Note: the PDK is modified. The flow below ran on ASAP7 with modified .lib files, in which the cells' delays, pin capacitances and power were randomly rescaled. The results are therefore not those of the original ASAP7. The other PDK files (.lef, .gds, wire RC) are unchanged.

$ cat src/rtl/mem_port_arbiter.sv
// mem_port_arbiter: round-robin arbiter for the RAM read/write data port.
// Port 0 is the CPU load/store path and port 1 is the I/O buffer-transfer engine.
// Each access follows the same sequence: grant in IDLE, one RAM cycle in ACCESS,
// and a one-cycle acknowledge in RESP.
module mem_port_arbiter #(
  parameter int ADDR_W = 64,
  parameter int DATA_W = 64
) (
  input  logic              clk,
  input  logic              reset,
  input  logic [1:0]        req,
  input  logic [1:0]        we,
  input  logic [ADDR_W-1:0] addr0,
  input  logic [ADDR_W-1:0] addr1,
  input  logic [DATA_W-1:0] wdata0,
  input  logic [DATA_W-1:0] wdata1,
  output logic [1:0]        gnt,
  output logic [1:0]        ack,
  output logic [DATA_W-1:0] rdata,
  output logic              err,
  output logic [ADDR_W-1:0] mem_addr,
  output logic [DATA_W-1:0] mem_wdata,
  output logic              mem_we,
  input  logic [DATA_W-1:0] mem_rdata,
  input  logic              mem_err
);

  typedef enum logic [1:0] {S_IDLE, S_ACCESS, S_RESP} state_t;

  state_t            r_state;
  state_t            w_next;
  logic              r_last;
  logic              r_win;
  logic              r_we;
  logic [ADDR_W-1:0] r_addr;
  logic [DATA_W-1:0] r_wdata;
  logic [DATA_W-1:0] r_rd;
  logic              r_e;

  logic              w_win;
  logic              w_take;
  logic              w_misalign;

  // On a tie, the port that did not win last time gets the grant.
  // With a single request, the requesting port wins.
  assign w_win      = (req == 2'b11) ? ~r_last : req[1];
  // A grant is never issued while reset is high, so no capture can be lost.
  assign w_take     = (r_state == S_IDLE) && (req != 2'b00) && !reset;
  assign w_misalign = (r_addr[2:0] != 3'b000);

  // State register.
  always_ff @(posedge clk) begin
    if (reset) r_state <= S_IDLE;
    else       r_state <= w_next;
  end

  // Next-state logic: the access sequence is fixed at IDLE -> ACCESS -> RESP.
  always_comb begin
    w_next = r_state;
    case (r_state)
      S_IDLE:   if (w_take) w_next = S_ACCESS;
      S_ACCESS: w_next = S_RESP;
      S_RESP:   w_next = S_IDLE;
      default:  w_next = S_IDLE;
    endcase
  end

  // Output logic: every output is zero except in the state that owns it.
  always_comb begin
    gnt       = 2'b00;
    ack       = 2'b00;
    rdata     = '0;
    err       = 1'b0;
    mem_addr  = '0;
    mem_wdata = '0;
    mem_we    = 1'b0;
    case (r_state)
      S_IDLE:   if (w_take) gnt[w_win] = 1'b1;
      S_ACCESS: begin
        mem_addr  = r_addr;
        mem_wdata = r_wdata;
        // A misaligned store must never reach RAM.
        mem_we    = r_we & ~w_misalign;
      end
      S_RESP:   begin
        ack[r_win] = 1'b1;
        rdata      = r_rd;
        err        = r_e;
      end
      default: ;
    endcase
  end

  // Capture the winning request at grant time, and capture the RAM result in ACCESS.
  always_ff @(posedge clk) begin
    if (reset) begin
      r_last  <= 1'b1;
      r_win   <= 1'b0;
      r_we    <= 1'b0;
      r_addr  <= '0;
      r_wdata <= '0;
      r_rd    <= '0;
      r_e     <= 1'b0;
    end else begin
      if (w_take) begin
        r_win   <= w_win;
        r_last  <= w_win;
        r_we    <= w_win ? we[1] : we[0];
        r_addr  <= w_win ? addr1 : addr0;
        r_wdata <= w_win ? wdata1 : wdata0;
      end
      if (r_state == S_ACCESS) begin
        r_rd <= r_we ? '0 : mem_rdata;
        r_e  <= mem_err | w_misalign;
      end
    end
  end

endmodule

$ cat config.mk
export PLATFORM = asap7
export DESIGN_NAME = mem_port_arbiter
export DESIGN_NICKNAME = d
export VERILOG_FILES = /design/src/rtl/mem_port_arbiter.sv
export SDC_FILE = /design/constraint.sdc
export NUM_CORES = 1
export LEC_CHECK = 0
export BUFFER_PORTS_ARGS = -buffer_cell BUFx2_ASAP7_75t_R
export CAP_MARGIN = 10
export CORE_AREA = 2.5 2.5 19.5 19.7
export CORNER = WC
export CTS_CLUSTER_DIAMETER = 5
export DETAILED_ROUTE_END_ITERATION = 6
export DIE_AREA = 0 0 22 22.2
export GPL_ROUTABILITY_DRIVEN = 1
export PLACE_DENSITY = 0.91
export SLEW_MARGIN = 20
export SYNTH_ARGS = -nofsm -noshare
export SYNTH_HDL_FRONTEND = slang
export SYNTH_SLANG_ARGS = --single-unit
export WC_NLDM_LIB_FILES = /design/modified/asap7sc7p5t_AO_RVT_SS_nldm_211120.lib /design/modified/asap7sc7p5t_INVBUF_RVT_SS_nldm_220122.lib /design/modified/asap7sc7p5t_OA_RVT_SS_nldm_211120.lib /design/modified/asap7sc7p5t_SIMPLE_RVT_SS_nldm_211120.lib /design/modified/asap7sc7p5t_SEQ_RVT_SS_nldm_220123.lib
$ cat constraint.sdc
# times in ps, capacitances in fF
create_clock -name clk -period 830 [get_ports clk]
set_input_delay 166 -clock clk [delete_from_list [all_inputs] [get_ports clk]]
set_output_delay 166 -clock clk [all_outputs]
set_load 0.5 [all_outputs]
$ cat asap7_excerpts/config.mk
# Some lines of asap7/config.mk
# A value set with ?= is a default, which the design's own settings replace.
export DONT_USE_CELLS          = *x1p*_ASAP7* *xp*_ASAP7*
export DONT_USE_CELLS          += SDF* ICG*
export PLACE_DENSITY ?= 0.60
export MIN_ROUTING_LAYER       ?= M2
export MIN_CLK_ROUTING_LAYER   ?= M4
export MAX_ROUTING_LAYER       ?= M7
$ cat asap7_excerpts/tech.lef
# Some lines of asap7/lef/asap7_tech_1x_201209.lef
LAYER M1
  TYPE ROUTING ;
  DIRECTION VERTICAL ;
  PITCH 0.036 ;
  WIDTH 0.018 ;
END M1
LAYER M2
  TYPE ROUTING ;
  DIRECTION HORIZONTAL ;
  WIDTH 0.018 ;
  PITCH 0.045 0.036 ;
END M2
LAYER M3
  TYPE ROUTING ;
  DIRECTION VERTICAL ;
  PITCH 0.036 ;
  WIDTH 0.018 ;
END M3
LAYER M4
  TYPE ROUTING ;
  DIRECTION HORIZONTAL ;
  PITCH 0.048 ;
  WIDTH 0.024 ;
END M4
LAYER M5
  TYPE ROUTING ;
  DIRECTION VERTICAL ;
  PITCH 0.048 ;
  WIDTH 0.024 ;
END M5
LAYER M6
  TYPE ROUTING ;
  DIRECTION HORIZONTAL ;
  PITCH 0.064 ;
  WIDTH 0.032 ;
END M6
LAYER M7
  TYPE ROUTING ;
  DIRECTION VERTICAL ;
  PITCH 0.064 ;
  WIDTH 0.032 ;
  TYPE ROUTING ;
  DIRECTION VERTICAL ;
END M7
# Some lines of asap7/lef/asap7sc7p5t_28_R_1x_220121a.lef
SITE asap7sc7p5t
  CLASS CORE ;
  SIZE 0.054 BY 0.270 ;
END asap7sc7p5t
$ cat asap7_excerpts/setRC.tcl
# Some lines of asap7/setRC.tcl
# kohm/um and fF/um, for estimates until the routed wires are extracted.
set_layer_rc -layer M2 -resistance 4.62311E-02 -capacitance 1.84542E-01
set_layer_rc -layer M3 -resistance 3.63251E-02 -capacitance 1.53955E-01
set_layer_rc -layer M4 -resistance 2.03083E-02 -capacitance 1.89434E-01
set_layer_rc -layer M5 -resistance 1.93005E-02 -capacitance 1.71593E-01
set_layer_rc -layer M6 -resistance 1.18619E-02 -capacitance 1.76146E-01
set_layer_rc -layer M7 -resistance 1.25311E-02 -capacitance 1.47030E-01
set_wire_rc -signal -resistance 3.23151E-02 -capacitance 1.73323E-01
set_wire_rc -clock -resistance 5.13971E-02 -capacitance 1.44549E-01
$ cat asap7_excerpts/modified/cells.lib
/* Modified .lib (not the original ASAP7 values) */
/* Excerpt of the modified library that the flow read. It holds, for a selection of cell families,
   the type with the most total area after synthesis of run 1. It also covers part of the worst
   setup path after synthesis of run 1. Delay tables are given for some arcs of that path, cut to
   the rows and columns near its slews and loads. The other tables are samples, cut to their first
   index points. All files have the units and conditions of the first. Other cells, attributes and
   tables are omitted. */
/* /design/modified/asap7sc7p5t_AO_RVT_SS_nldm_211120.lib (modified) */
library (asap7sc7p5t_AO_RVT_SS_nldm_211120) {
  delay_model : table_lookup;
  capacitive_load_unit (1,ff);
  leakage_power_unit : "1pW";
  time_unit : "1ps";
  voltage_unit : "1V";
  nom_voltage : 0.63;
  lu_table_template (delay_template_7x7_x1) {
    variable_1 : input_net_transition;
    variable_2 : total_output_net_capacitance;
  }
  cell (AO21x1_ASAP7_75t_R) {
    area : 0.08748;
    leakage_power () {
      value : 957.342;
    }
    pin (Y) {
      direction : output;
      function : "(A1 * A2) + (B)";
      max_capacitance : 46.08;
      timing () {
        related_pin : "A1";
        timing_sense : positive_unate;
        timing_type : combinational;
        cell_rise (delay_template_7x7_x1) {
          index_1 ("5, 10");
          index_2 ("0.72, 1.44, 2.88");
          values ( \
            "13.4917, 16.3627, 21.6521", \
            "14.1821, 17.0548, 22.3434" \
          );
        }
      }
    }
    pin (A1) {
      direction : input;
      capacitance : 0.560812;
    }
    pin (A2) {
      direction : input;
      capacitance : 0.575795;
    }
    pin (B) {
      direction : input;
      capacitance : 0.576764;
    }
  }
}
/* /design/modified/asap7sc7p5t_INVBUF_RVT_SS_nldm_220122.lib (modified) */
library (asap7sc7p5t_INVBUF_RVT_SS_nldm_211120) {
  lu_table_template (delay_template_7x7_x1) {
    variable_1 : input_net_transition;
    variable_2 : total_output_net_capacitance;
  }
  cell (BUFx2_ASAP7_75t_R) {
    area : 0.0729;
    leakage_power () {
      value : 1867.04;
    }
    pin (Y) {
      direction : output;
      function : "A";
      max_capacitance : 92.16;
      timing () {
        related_pin : "A";
        timing_sense : positive_unate;
        timing_type : combinational;
        cell_rise (delay_template_7x7_x1) {
          index_1 ("20, 40, 80");
          index_2 ("5.76, 11.52");
          values ( \
            "41.2527, 58.4476", \
            "47.5404, 64.6582", \
            "57.1705, 74.4089" \
          );
        }
      }
    }
    pin (A) {
      direction : input;
      capacitance : 0.491305;
    }
  }
  cell (INVx1_ASAP7_75t_R) {
    area : 0.04374;
    leakage_power () {
      value : 410.152;
    }
    pin (Y) {
      direction : output;
      function : "!A";
      max_capacitance : 46.08;
      timing () {
        related_pin : "A";
        timing_sense : negative_unate;
        timing_type : combinational;
        cell_fall (delay_template_7x7_x1) {
          index_1 ("5, 10, 20, 40, 80");
          index_2 ("0.72, 1.44, 2.88, 5.76");
          values ( \
            "4.53643, 6.51823, 10.4216, 18.2115", \
            "5.62156, 7.546, 11.4864, 19.2691", \
            "7.45993, 9.66739, 13.5849, 21.4028", \
            "10.0592, 13.1788, 17.8776, 25.6886", \
            "13.5658, 18.0627, 24.6556, 34.3526" \
          );
        }
      }
    }
    pin (A) {
      direction : input;
      capacitance : 0.659793;
    }
  }
}
/* /design/modified/asap7sc7p5t_OA_RVT_SS_nldm_211120.lib (modified) */
library (asap7sc7p5t_OA_RVT_SS_nldm_211120) {
  lu_table_template (delay_template_7x7_x1) {
    variable_1 : input_net_transition;
    variable_2 : total_output_net_capacitance;
  }
  power_lut_template (power_template_7x7_x1) {
    variable_1 : input_transition_time;
    variable_2 : total_output_net_capacitance;
  }
  cell (OA211x2_ASAP7_75t_R) {
    area : 0.11664;
    leakage_power () {
      value : 1773.33;
    }
    pin (Y) {
      direction : output;
      function : "(A1 * B * C) + (A2 * B * C)";
      max_capacitance : 92.16;
      internal_power () {
        related_pin : "C";
        when : "(!A1 * A2 * B)";
        rise_power (power_template_7x7_x1) {
          index_1 ("5, 10, 20");
          index_2 ("1.44, 2.88, 5.76");
          values ( \
            "0.213422, 0.219015, 0.226967", \
            "0.212418, 0.218028, 0.226054", \
            "0.210651, 0.216706, 0.22462" \
          );
        }
      }
    }
    pin (A1) {
      direction : input;
      capacitance : 0.434417;
    }
    pin (A2) {
      direction : input;
      capacitance : 0.462147;
    }
    pin (B) {
      direction : input;
      capacitance : 0.350344;
    }
    pin (C) {
      direction : input;
      capacitance : 0.36015;
    }
  }
  cell (OAI21x1_ASAP7_75t_R) {
    area : 0.11664;
    pin (Y) {
      direction : output;
      function : "(!A1 * !A2) + (!B)";
      max_capacitance : 46.08;
      timing () {
        related_pin : "A2";
        timing_sense : negative_unate;
        timing_type : combinational;
        cell_rise (delay_template_7x7_x1) {
          index_1 ("5, 10, 20, 40");
          index_2 ("1.44, 2.88");
          values ( \
            "14.5317, 21.3138", \
            "15.5367, 22.3457", \
            "17.433, 24.2123", \
            "20.9191, 28.0256" \
          );
        }
      }
    }
    pin (A1) {
      direction : input;
      capacitance : 0.98711;
    }
    pin (A2) {
      direction : input;
      capacitance : 0.839392;
    }
    pin (B) {
      direction : input;
      capacitance : 1.12086;
    }
  }
}
/* /design/modified/asap7sc7p5t_SIMPLE_RVT_SS_nldm_211120.lib (modified) */
library (asap7sc7p5t_SIMPLE_RVT_SS_nldm_211120) {
  lu_table_template (delay_template_7x7_x1) {
    variable_1 : input_net_transition;
    variable_2 : total_output_net_capacitance;
  }
  power_lut_template (power_template_7x7_x1) {
    variable_1 : input_transition_time;
    variable_2 : total_output_net_capacitance;
  }
  cell (AND2x2_ASAP7_75t_R) {
    area : 0.08748;
    pin (Y) {
      direction : output;
      function : "(A * B)";
      max_capacitance : 92.16;
      timing () {
        related_pin : "B";
        timing_sense : positive_unate;
        timing_type : combinational;
        cell_fall (delay_template_7x7_x1) {
          index_1 ("10, 20");
          index_2 ("1.44, 2.88, 5.76");
          values ( \
            "24.4081, 28.2176, 34.6653", \
            "27.304, 31.1116, 37.574" \
          );
        }
      }
    }
    pin (A) {
      direction : input;
      capacitance : 0.416171;
    }
    pin (B) {
      direction : input;
      capacitance : 0.456061;
    }
  }
  cell (AND3x1_ASAP7_75t_R) {
    area : 0.08748;
    leakage_power () {
      value : 1176.08;
    }
    pin (Y) {
      direction : output;
      function : "(A * B * C)";
      max_capacitance : 46.08;
      internal_power () {
        related_pin : "C";
        rise_power (power_template_7x7_x1) {
          index_1 ("5, 10, 20");
          index_2 ("0.72, 1.44");
          values ( \
            "0.14458, 0.149953", \
            "0.14113, 0.146383", \
            "0.136323, 0.141244" \
          );
        }
      }
    }
    pin (A) {
      direction : input;
      capacitance : 0.510261;
    }
    pin (B) {
      direction : input;
      capacitance : 0.475354;
    }
    pin (C) {
      direction : input;
      capacitance : 0.474619;
    }
  }
  cell (NAND2x2_ASAP7_75t_R) {
    area : 0.1458;
    leakage_power () {
      value : 1897;
    }
    pin (Y) {
      direction : output;
      function : "(!A) + (!B)";
      max_capacitance : 92.16;
      timing () {
        related_pin : "A";
        timing_sense : negative_unate;
        timing_type : combinational;
        cell_rise (delay_template_7x7_x1) {
          index_1 ("5, 10, 20");
          index_2 ("1.44, 2.88");
          values ( \
            "10.9345, 14.4108", \
            "12.1, 15.6298", \
            "14.7148, 18.2087" \
          );
        }
      }
    }
    pin (A) {
      direction : input;
      capacitance : 1.84496;
    }
    pin (B) {
      direction : input;
      capacitance : 1.96828;
    }
  }
  cell (NOR3x1_ASAP7_75t_R) {
    area : 0.16038;
    leakage_power () {
      value : 1556.48;
    }
    pin (Y) {
      direction : output;
      function : "(!A * !B * !C)";
      max_capacitance : 46.08;
      timing () {
        related_pin : "A";
        timing_sense : negative_unate;
        timing_type : combinational;
        cell_rise (delay_template_7x7_x1) {
          index_1 ("5, 10");
          index_2 ("0.72, 1.44, 2.88");
          values ( \
            "11.256, 15.1564, 22.7408", \
            "12.1192, 16.0619, 23.6874" \
          );
        }
      }
    }
    pin (A) {
      direction : input;
      capacitance : 1.15008;
    }
    pin (B) {
      direction : input;
      capacitance : 1.11484;
    }
    pin (C) {
      direction : input;
      capacitance : 1.07288;
    }
  }
}
/* /design/modified/asap7sc7p5t_SEQ_RVT_SS_nldm_220123.lib (modified) */
library (asap7sc7p5t_SEQ_RVT_SS_nldm_220123) {
  lu_table_template (delay_template_7x7) {
    variable_1 : input_net_transition;
    variable_2 : total_output_net_capacitance;
  }
  power_lut_template (passive_power_template_7x1) {
    variable_1 : input_transition_time;
  }
  cell (DFFHQNx1_ASAP7_75t_R) {
    area : 0.2916;
    leakage_power () {
      value : 3557.51;
    }
    pin (QN) {
      direction : output;
      function : "IQN";
      max_capacitance : 46.08;
      timing () {
        related_pin : "CLK";
        timing_sense : non_unate;
        timing_type : rising_edge;
        cell_rise (delay_template_7x7) {
          index_1 ("5, 10, 20");
          index_2 ("0.72, 1.44");
          values ( \
            "67.5156, 75.004", \
            "69.2865, 76.7698", \
            "72.8931, 80.3716" \
          );
        }
      }
    }
    pin (CLK) {
      direction : input;
      capacitance : 0.428772;
      internal_power () {
        when : "(!D * !QN)";
        fall_power (passive_power_template_7x1) {
          index_1 ("5, 10, 20");
          values ( \
            "0.749161, 0.74567, 0.738869" \
          );
        }
      }
    }
    pin (D) {
      direction : input;
      capacitance : 0.503737;
    }
    ff (IQN,IQNN) {
      clocked_on : "CLK";
      next_state : "!D";
    }
  }
}
Results with the modified .lib:
---- Word-level counts from Yosys, hierarchy flattened ----
Index checks and enable logic that the tools add are counted.
storage, ports and cells
  bits of input ports ..................... 327
  output and inout port bits .............. 198
  word-level logic and storage cells ...... 47
  flip-flop bits (word level) ............. 198
cells by class
  equal/unequal tests ..................... 4
  reduce and logical (&&, ||, !) cells .... 8
  order comparisons ....................... 4
  bitwise logic cells ..................... 4
  mux-type cells .......................... 19
operators with widths
  kind                  number
  $mux W64              6
  $mux W2               4
  $mux W1               6
  $eq A2 B2 Y1 const B  2
  $logic_and A1 B1 Y1   4
  $lt A1 B2 Y1 const B  2
  $pmux W2 S2           1
  $reduce_bool A3 Y1    1
  $demux W1 S1          2
  $eq A2 B1 Y1 const B  1
  $ge A1 B1 Y1 const B  2
  $logic_not A2 Y1      1
  $ne A2 B2 Y1 const B  1
  $not A1 Y1            2
  $reduce_bool A2 Y1    1
  $and A1 B1 Y1         1
  $logic_not A1 Y1      1
  $or A1 B1 Y1          1

---- Longest topological paths before layout ----
Gate-level depths: netlist of run 1.
  depth in word-level cells ............... 8
  mapped depth ............................ 7
  depth with buffers taken out ............ 4

---- Worst setup path after synthesis of run 1 ----
OpenSTA, ideal clock, no wires.
  path kind ............................... input port to output port
  from .................................... in req[0]
  to ...................................... out gnt[1]
  arrival ................................. 313.5 ps
  path buffers ............................ 2
  stages on the path ...................... 6
  path slack .............................. 350.5 ps
  required time ........................... 664.0 ps
  cells stage by stage .................... INVx1 OAI21x1 BUFx3 BUFx2 INVx1 AND2x2
on the way
  longest elaborated chain between the ends .. 8
  elaborated cells on any way between the ends .. 12
  classes of those cells .................. 2 x order compare; 1 x eq/ne; 5 x mux; 4 x reduce/logical
ends and longest elaborated chain
  item                                                                       line  RTL
  start: declaration                                                         11    input logic [1:0] req,
  $eq A2 B2 Y1                                                               46    assign w_win = (req == 2'b11) ? ~r_last : req[1];
  $mux W1                                                                    46
  $lt A1 B2 Y1 (not written as such) / $ge A1 B1 Y1 (equally long branches)  78    S_IDLE: if (w_take) gnt[w_win] = 1'b1;
  $logic_and A1 B1 Y1 (not written as such)                                  78
  $mux W1 (not written as such)                                              78
  $demux W1 S1                                                               78
  $mux W2 *                                                                  78
  $mux W2 *                                                                  77    case (r_state)
  end: declaration                                                           17    output logic [1:0] gnt,
Mark *: on every way between the ends. The rest lies on a longest branch, timed or not.

---- Final worst setup path of run 1 ----
  from .................................... reg r_state[0]
  to ...................................... out gnt[0]
on the way
  longest elaborated chain between the ends .. 5
ends and longest elaborated chain
  item                              line    RTL
  start: declaration                30      state_t r_state;
  start signal: assignment          54      else r_state <= w_next;
  $logic_not A2 Y1 *                48, 77
  $logic_and A1 B1 Y1 (2 in a row)  48      assign w_take = (r_state == S_IDLE) && (req != 2'b00) && !reset;
  $mux W2                           78
  $mux W2 *                         77
Marks and branches as above.

---- Use of the excerpt's cells after synthesis of run 1 ----
instances and area
  cell type         number  total area (µm²)
  DFFHQNx1          198     57.737
  OA211x2           129     15.047
  AND3x1            165     14.434
  AO21x1            160     13.997
  INVx1             169     7.392
  BUFx2             101     7.363
  NOR3x1            31      4.972
  AND2x2            3       0.262
  NAND2x2           1       0.146
  OAI21x1           1       0.117
  other types (17)  250     31.989
  all cells         1208    153.454

---- Cell delays on the worst setup path before layout of run 1 ----
OpenSTA, ideal clock, no wires.
start of the path
  path kind ............................... input port to output port
  arrival at the input port ............... 166.0 ps
arc by arc
  cell type  arc      edges         input transition (ps)  fanout  load (fF)  arc delay (ps)
  INVx1      A to Y   rise to fall  0.0                    4       2.82       9.2
  OAI21x1    A2 to Y  fall to rise  17.0                   5       2.54       22.0
  BUFx3      A to Y   rise to rise  41.2                   10      4.88       39.1
  BUFx2      A to Y   rise to rise  27.5                   10      5.84       43.8
  INVx1      A to Y   rise to fall  43.2                   2       0.87       11.0
  AND2x2     B to Y   fall to fall  11.2                   1       0.50       22.3
end of the path
  arrival ................................. 313.5 ps
  required time ........................... 664.0 ps
  path slack .............................. 350.5 ps

Results with the modified .lib:
==> PnR_summary.wiki, run 1 <==
{| class="wikitable"
! Metric !! Value
|-
| Share of power burned in the clock network || 0.267
|-
| Combinational share of power || 0.207
|-
| Internal power || 0.647 mW
|-
| Post-route non-filler standard cell count || 1760
|-
| Clock network latency to the later pin of the worst-skew pair || 115 ps
|-
| Port Buffers || 524
|-
| DRC marker count from the first detailed-route iteration || just over 500
|-
| Master cell of the clock root buffer || BUFx4
|-
| Share of the clock period used by the worst path || 0.799
|-
| Critical path cell sequence || BUFx3 > OA21x2 > AND3x4 > AND2x2 > BUFx2
|-
| Signed area change from the synthesized netlist to the final layout || 24.7%
|-
| Slowest cell delay on critical path || 92 ps
|-
| Category of the worst setup path capture point || output port
|-
| Number of vias after detailed routing || 14142
|-
| Post-route DRC violation count || 0
|-
| Share of post-route cells with drive strength above 1 || 0.490
|-
| Unrepaired setup endpoints after global routing || false
|-
| Wire length of the first global-routing pass || around 7700 um
|-
| Remaining Overflow, GRT || 0
|-
| Vertical die dimension || 22.2 um
|-
| Clk sinks || 198
|-
| Total routing resource utilization after global routing || 0.127
|-
| Setup Fix Bufs, Post-CTS || 0
|-
| Worst Max-Slew Pin Slew || 284 ps
|-
| Total negative setup slack || 0 ps
|-
| Pre-antenna DRT Iters || 4
|-
| Total number of yosys warnings || 1
|-
| Post-cts gate resize count || 0
|-
| Largest net degree at the start of global routing || about 120
|-
| Fraction of power spent switching nets || 0.204
|-
| CP max-delay cell || BUFx3
|-
| Final max-slew violation count || 0
|-
| Setup skew after layout || 8.82 ps
|-
| Switching power total || ~0.17 mW
|-
| Hold Path Class || in2reg
|-
| # nets final || 1950
|-
| H-tree level count || 4
|-
| Routability Congestion || 0.609
|-
| Final setup viols || 0
|-
| Number of global-route vias before repair || 12909
|-
| Upper clock frequency limit || 1510 MHz
|-
| Syn_area_per_cell || 0.127 um2
|-
| Startpoint kind of the worst setup timing path || register
|-
| Number of nets in the synthesized netlist || 1535
|-
| Horizontal extent of the die || between 20 and 25 um
|-
| Pleak || 2230 nW
|-
| Post-CTS Hold Buffers || 0
|-
| Relative slew slack || 0.114
|-
| Antenna fix cells || 0
|-
| Flip-flop and latch count after synthesis || slightly below 200
|-
| Placed Cells || roughly 1700
|-
| Worst EP required || 664 ps
|-
| Number of max-cap violations || 0
|-
| Detail Placement HPWL || 4200 um
|-
| Boundary pin count || 525
|-
| Crit-path max FO || 68
|-
| Final Hold Violating Endpoints || 0
|-
| Effective utilization at floorplan || 0.541
|-
| Number of buffers inserted during clock tree synthesis || 17
|-
| Final Critical Period || roughly 660 ps
|-
| Count of cell types in the netlist || 27
|-
| Fraction of power consumed by sequential logic || 0.526
|-
| Share of synthesized area occupied by flip-flops and latches || 0.376
|-
| Critical path type || reg2out
|-
| Mean number of vias per cell || about 8.0
|-
| Die area || 488 um2
|-
| Register clock-pin slew on the reported worst setup and hold paths || 28 ps
|-
| Power per standard cell area || roughly 4300 nW/um2
|-
| Critical path data arrival time || 497 ps
|-
| Clock Path Buffers || 2
|-
| Netlist area before placement || 153 um2
|-
| Number of nets with antenna violations after detailed routing || 0
|-
| DRT Wirelength || 5470 um
|-
| Site Rows || 62
|-
| Result of the run || complete, no violations
|-
| WL per Instance || ~3.1 um
|-
| Number of instances in the synthesized netlist || 1208
|-
| Clock tree from TritonCTS || built
|-
| Core outline area || roughly 280 um2
|-
| Worst vdd ir || 1770 uV
|}
-- cells in the final DEF, fill, tap and decap left out, types with 2 or more instances in the layout --
cell / n
BUFx2: 524
DFFHQNx1: 195
INVx1: 167
AND3x1: 165
AO21x1: 160
OA211x2: 129
AO22x2: 79
AO32x1: 60
NOR2x1: 31
NOR3x1: 31
AO22x1: 20
BUFx10: 17
BUFx3: 10
BUFx6f: 6
AO32x2: 4
CKINVDCx5p33: 4
INVx2: 3
AND2x2: 3
INVx5: 3
AND5x1: 2
AOI21x1: 2
INVx3: 2
CKINVDCx6p67: 2
BUFx16f: 2
DFFHQNx3: 2
-- final timing paths --
path | start | to | slack [ps] | cells after the start
setup / recovery | r_state[0]$_SDFFE_PP0P_ | gnt[0] | 167 | 5
hold / removal | mem_rdata[37] | r_rd[37]$_SDFFE_PP0P_ | 64 | 2
setup reg to reg | r_last$_SDFFE_PP1P_ | r_addr[32]$_SDFFE_PP0P_ | 248 | 5
hold reg to reg | r_e$_SDFFE_PP0P_ | r_e$_SDFFE_PP0P_ | 73 | 1
-- cell usage after synthesis (all sizes together) --
cell type,n,share of area
AO32,64,0.049
AND5,2,0.0015
NOR3,31,0.032
AND4,1,0.00076
AND3,166,0.095
AO22,99,0.092
OA211,129,0.098
AOI211,1,0.0011
AND2,3,0.0017
OAI21,1,0.00076
INV,170,0.049
NOR2,31,0.018
OA21,1,0.00067
NAND2,1,0.00095
DFFHQN,198,0.38
AO21,160,0.091
AOI21,2,0.0015
BUF,148,0.090
-- worst max-delay path: cells and delay by family (launching register included) --
kind / cells / cell delay [ps]
buffers and inverters: 2 / 120
AND/OR/NAND/NOR: 2 / 110
AO/OA/AOI/OAI: 1 / 53
flip-flops: 1 / 87
-- through the flow --
stage | setup slack (ps) | total power [mW] | utilization | hold WS (ps) | cell area [um2]
floorplan | 351 | 0.573 | - | 70.4 | 153
detailed placement | 215 | 0.608 | 0.647 | 73.5 | 184
global placement | 217 | 0.605 | 0.645 | 74.0 | 183
finish | 167 | 0.816 | 0.674 | 64.1 | 191
global route | 140 | 0.829 | 0.674 | 54.7 | 191
CTS | 158 | 0.813 | 0.670 | 61.1 | 190
-- layout make-up --
type                    instances  area [um2]
clock buffers                  18        3.44
clock inverters                14        3.19
fillers                      1369        92.5
inverters                     170        7.48
multi-input cells             692        74.4
flip-flops and latches        198        57.8
well taps                     124        3.62
repair buffers                544        41.4
-- state kept, by name, indices dropped and copies added (netlist names) --
name / cells
r_e: 1
r_we: 1
r_state: 2
r_wdata: 64
r_win: 1
r_last: 1
r_rd: 64
r_addr: 64
-- power by group through the flow --
stage,registers (mW),clock network (mW),logic [mW]
floorplan,0.440,0,0.133
global placement,0.442,0,0.163
detailed placement,0.442,0,0.165
CTS,0.430,0.218,0.166
global route,0.430,0.225,0.174
finish,0.429,0.218,0.169
-- per-layer routing --
metal | track usage | vias to the layer above | wire [um]
M7 | 0 | - | 0
M6 | 0 | 4 | 0
M5 | 0.0898 | 6 | 644
M4 | 0.109 | 321 | 1170
M3 | 0.211 | 1453 | 2140
M2 | 0.228 | 7192 | 1520
M1 | - | 5166 | -
-- logic make-up (layout without fill, tap and decap cells) --
logic type | Yosys count | count (layout) | share of synthesized area
DFF | 198 | 198 | 0.376
AOI/OAI and AO/OA | 457 | 457 | 0.335
and+or+nand+nor | 235 | 235 | 0.150
buffers and inverters | 318 | 746 | 0.139
Note: power is estimated with default switching activity, not from simulation.
==> inputs of run 2 (changes only) <==
CORE_AREA = 2.5 2.5 20.2 20.4   (was 2.5 2.5 19.5 19.7)
DIE_AREA = 0 0 22.7 22.9   (was 0 0 22 22.2)
PLACE_DENSITY = 0.85   (was 0.91)
clock period = 670 ps   (was 830 ps; I/O delays follow)
Results with the modified .lib:
==> PnR_summary.wiki, run 2 (synthesis gave the netlist of run 1 again) <==
{| class="wikitable"
! Metric !! Value
|-
| Upper clock frequency limit || 1590 MHz
|-
| Clock tree from TritonCTS || built
|-
| Worst setup timing slack at the placement stage || around 160 ps
|-
| Wire length of the first global-routing pass || 7550 um
|-
| Worst vdd ir || 2370 uV
|-
| Largest net degree at the start of global routing || ~130
|-
| Pre-antenna DRT Iters || 4
|-
| Crit-path max FO || a little under 70
|-
| Core outline area || between 300 and 400 um2
|-
| DRC marker count from the first detailed-route iteration || a little under 600
|-
| Pleak || 2230 nW
|-
| Largest regs || r_addr (64), r_rd (64), r_wdata (64)
|-
| Final Hold Violating Endpoints || 0
|-
| Share of post-route cells with drive strength above 1 || 0.490
|-
| # nets final || approximately 2000
|-
| Detail Route M4 WL || 1190 um
|-
| Setup Fix Bufs, Post-CTS || 0
|-
| Mean number of vias per cell || a little under 8
|-
| Hold Path Class || in2reg
|-
| Relative slew slack || 0.170
|-
| Final WS setup || 39.6 ps
|-
| Category of the worst setup path capture point || output port
|-
| Post-Route Utilization || 0.612
|-
| Clk sinks || 198
|-
| Unrepaired setup endpoints after global routing || false
|-
| Critical path data arrival time || 496 ps
|-
| Result of the run || complete, no violations
|-
| Vertical die dimension || 22.9 um
|-
| Number of vias after detailed routing || between 10000 and 15000
|-
| WL per Instance || 3.05 um
|-
| Detail Placement HPWL || just over 4000 um
|-
| Most frequent cells in the layout || 524 x BUFx2, 195 x DFFHQNx1, 166 x INVx1, 165 x AND3x1, 160 x AO21x1
|-
| H-tree level count || 4
|-
| Register clock-pin slew on the reported worst setup and hold paths || between 20 and 30 ps
|-
| Total power consumption of the routed design || 1.03 mW
|-
| Final max-slew violation count || 0
|-
| Post-CTS Hold Buffers || 0
|-
| Boundary pin count || around 530
|-
| DRT Wirelength || 5390 um
|-
| Antenna fix cells || 0
|-
| Post-Route Hold Slack || 32.6 ps
|-
| Worst EP required || 536 ps
|-
| Post-route DRC violation count || 0
|-
| Port Buffers || 524
|-
| Post-cts gate resize count || 0
|-
| Setup skew after layout || 7.66 ps
|-
| Horizontal extent of the die || 22.7 um
|-
| Placed Cells || 1733
|-
| Critical path type || reg2out
|-
| Number of nets with antenna violations after detailed routing || 0
|-
| Site Rows || 65
|-
| Total routing resource utilization after global routing || 0.117
|-
| Clock Path Buffers || 2
|-
| Number of buffers inserted during clock tree synthesis || 17
|-
| Startpoint kind of the worst setup timing path || register
|-
| Post-route non-filler standard cell count || 1765
|-
| Final setup viols || 0
|-
| Clock network latency to the later pin of the worst-skew pair || 113 ps
|-
| Share of the clock period used by the worst path || 0.941
|-
| Final Critical Period || 630 ps
|-
| Master cell of the clock root buffer || BUFx4
|-
| Power per standard cell area || 5420 nW/um2
|-
| Number of global-route vias before repair || 12519
|-
| M3 layer wire length in the routed design || about 2100 um
|-
| Worst Max-Slew Pin Slew || 266 ps
|-
| Remaining Overflow, GRT || 0
|-
| Die area || around 520 um2
|-
| Routability Congestion || 0.604
|-
| Number of max-cap violations || 0
|-
| Most common cell after layout, fill and taps aside || BUFx2
|-
| Finished layout cell area || 190 um2
|-
| Signed area change from the synthesized netlist to the final layout || 23.7%
|-
| M2 wire length || 1570 um
|-
| Effective utilization at floorplan || 0.495
|-
| Cell area after placement || 184 um2
|-
| Total negative setup slack || 0 ps
|}
## run 2: cell count changes in the layout (fill, tap and decap cells not counted), moves of 2 or more
cell	change
BUFx6f	+2
CKINVDCx5p33	-4
INVx2	+3
CKINVDCx6p67	-2
BUFx3	+2
BUFx24	+2
## run 2: power breakdown
group	switching (mW)	internal [mW]
registers	0.0108	0.520
logic	0.0794	0.131
clock network	0.0997	0.185
total	0.190	0.836
## run 2: final cells by class
| class | instances | area, um2 |
|---|---|---|
| Timing Repair Buffer | 545 | 41.1 |
| Clock inverter | 9 | 0.729 |
| Inverter | 170 | 7.49 |
| Tap cell | 130 | 3.79 |
| Sequential cell | 198 | 57.8 |
| Fill cell | 1580 | 120 |
| Clock buffer | 21 | 4.43 |
| Multi-Input combinational cell | 692 | 74.4 |
## run 2: routing by layer
layer  global-route usage  vias to the layer above  part of all wire
M1                      -                     5166                 -
M2                  0.217                     7017              0.29
M3                  0.190                     1428              0.39
M4                  0.112                      275              0.22
M5                 0.0709                        4             0.096
M6                      0                        0                 0
M7                      0                        -                 0
## run 2: worst paths after layout
check                                        startpoint                        to  slack (ps)  depth (start not counted)
worst max-delay path            r_state[0]$_SDFFE_PP0P_             mem_wdata[28]          40                          4
worst min-delay path                      mem_rdata[18]     r_rd[18]$_SDFFE_PP0P_          33                          2
worst max register to register  r_state[0]$_SDFFE_PP0P_  r_wdata[23]$_SDFFE_PP0P_         144                          6
worst min register to register         r_e$_SDFFE_PP0P_          r_e$_SDFFE_PP0P_          73                          1
## run 2: worst max-delay path: stages, from the launching register on
cell and delay (ps):
DFFHQNx2 96, INVx2 49, BUFx3 118, AND3x1 55
BUFx2 30
==> inputs of run 3 (changes only) <==
==> constraint.sdc (replaced) <==
# times in ps, capacitances in fF
create_clock -name clk -period 670 [get_ports clk]
set_input_delay 33.5 -clock clk [delete_from_list [all_inputs] [get_ports clk]]
set_output_delay 33.5 -clock clk [all_outputs]
set_load 0.5 [all_outputs]
Results with the modified .lib:
==> PnR_summary.wiki, run 3 (synthesis gave the netlist of run 1 again) <==
{| class="wikitable"
! Metric !! Value
|-
| Final Hold Violating Endpoints || 0
|-
| Number of global-route vias before repair || about 15000
|-
| Number of max-cap violations || 0
|-
| # nets final || 2537
|-
| Mean number of vias per cell || 7.65
|-
| Total power consumption of the routed design || 1.12 mW
|-
| DRC marker count from the first detailed-route iteration || ~740
|-
| Category of the worst setup path capture point || output port
|-
| Upper clock frequency limit || ~1600 MHz
|-
| Startpoint kind of the worst setup timing path || register
|-
| Worst vdd ir || 2260 uV
|-
| Detail Placement HPWL || 4200 um
|-
| Remaining Overflow, GRT || 0
|-
| Horizontal extent of the die || 22.7 um
|-
| Clk sinks || 198
|-
| Wire length of the first global-routing pass || 8660 um
|-
| Register clock-pin slew on the reported worst setup and hold paths || 27 ps
|-
| Filler Cell Count || 1006
|-
| Worst setup timing slack at the placement stage || between 150 and 200 ps
|-
| Number of nets with antenna violations after detailed routing || 0
|-
| Number of buffers inserted during clock tree synthesis || 17
|-
| Critical path data arrival time || 592 ps
|-
| Routability Congestion || 0.592
|-
| Setup skew after layout || 9.06 ps
|-
| Final max-slew violation count || 0
|-
| Share of the clock period used by the worst path || 0.933
|-
| Final Critical Period || roughly 630 ps
|-
| Hold Path Class || in2reg
|-
| Pleak || about 2900 nW
|-
| Clock network latency to the later pin of the worst-skew pair || 113 ps
|-
| Unrepaired setup endpoints after global routing || false
|-
| Critical path type || reg2out
|-
| Total negative setup slack || 0 ps
|-
| Most common cell after layout, fill and taps aside || BUFx2
|-
| Power per standard cell area || 4790 nW/um2
|-
| Crit-path max FO || 56
|-
| Pre-antenna DRT Iters || 5
|-
| Most frequent cells in the layout || 1113 x BUFx2, 195 x DFFHQNx1, 166 x INVx1, 165 x AND3x1, 160 x AO21x1
|-
| Clock tree from TritonCTS || built
|-
| Largest regs || r_addr (64), r_rd (64), r_wdata (64)
|-
| Final WS setup || between 40 and 50 ps
|-
| Core outline area || 310 um2
|-
| Antenna fix cells || 0
|-
| Result of the run || complete, no violations
|-
| Post-Route Utilization || 0.757
|-
| Site Rows || 65
|-
| WL per Instance || 2.97 um
|-
| Total routing resource utilization after global routing || 0.133
|-
| Relative slew slack || 0.226
|-
| Post-route DRC violation count || 0
|-
| Port Buffers || 524
|-
| Number of vias after detailed routing || between 15000 and 20000
|-
| Boundary pin count || approximately 530
|-
| Signed area change from the synthesized netlist to the final layout || 52.9%
|-
| Clock Path Buffers || 2
|-
| Share of post-route cells with drive strength above 1 || 0.625
|-
| Worst EP required || approximately 640 ps
|-
| Final setup viols || 0
|-
| Master cell of the clock root buffer || BUFx4
|-
| Largest net degree at the start of global routing || between 100 and 150
|-
| H-tree level count || 4
|-
| Vertical die dimension || 22.9 um
|-
| Die area || 520 um2
|-
| Effective utilization at floorplan || 0.495
|-
| Worst Max-Slew Pin Slew || 248 ps
|-
| DRT Wirelength || 7000 um
|}
run 3: changes by cell type in the layout (fill, tap and decap cells not counted), sizes merged:
cell	delta
BUF	+584
CKINVDC	+8
INV	-4
run 3: layer usage:
| metal | up-vias | wire length [um] | track usage |
|---|---|---|---|
| M7 | - | 7 | 0 |
| M6 | 4 | 4 | 0 |
| M5 | 8 | 606 | 0.0690 |
| M4 | 389 | 1470 | 0.103 |
| M3 | 2246 | 3120 | 0.240 |
| M2 | 9010 | 1790 | 0.248 |
| M1 | 6340 | - | - |
run 3: what timing repair did:
| action | CTS | global route |
|---|---|---|
| hold buffers | 354 | 235 |
| endpoints found under the hold margin | 194 | 85 |
| gates resized for setup | 0 | 0 |
| setup buffers | 0 | 0 |
run 3: power breakdown:
group / switching, mW / leakage [nW] / total (mW) / internal (mW)
clock: 0.118 / 94.4 / 0.289 / 0.171
combinational: 0.101 / 2150 / 0.303 / 0.199
sequential: 0.0133 / 609 / 0.533 / 0.519
total: 0.232 / 2850 / 1.12 / 0.890
run 3: worst paths after layout:
kind / slack [ps] / from / depth (start not counted) / end
worst max-delay path: 45 / r_state[1]$_SDFFE_PP0P_ / 4 / mem_wdata[57]
worst min-delay path: 3 / req[0] / 4 / r_addr[19]$_SDFFE_PP0P_
worst max register to register: 168 / r_state[1]$_SDFFE_PP0P_ / 3 / r_wdata[51]$_SDFFE_PP0P_
worst min register to register: 74 / r_wdata[59]$_SDFFE_PP0P_ / 2 / r_wdata[59]$_SDFFE_PP0P_
run 3: layout make-up:
| type | instances | area, um2 | area share |
|---|---|---|---|
| multi-input cells | 692 | 74.4 | 0.317 |
| well taps | 130 | 3.79 | 0.0162 |
| inverters | 170 | 7.49 | 0.0319 |
| flip-flops and latches | 198 | 57.8 | 0.246 |
| repair buffers | 1131 | 84.2 | 0.359 |
| clock buffers | 19 | 3.88 | 0.0165 |
| clock inverters | 13 | 3.09 | 0.0132 |
run 3: metrics by stage:
stage / instances / area [um2] / hold WS, ps
after global routing: 2353 / 235 / -1.83
after detailed placement: 1728 / 183 / 55.1
after CTS: 2114 / 216 / -52.6
after floorplan: 1208 / 153 / 32.6
final: 2353 / 235 / 2.73
after global placement: 1728 / 183 / 55.0
run 3: worst max-delay path, cell delays in order, from the launching register on:
cell	delay (ps)
DFFHQNx3	180
NAND2x2	127
BUFx6f	87
NOR2x1	31
BUFx2	33
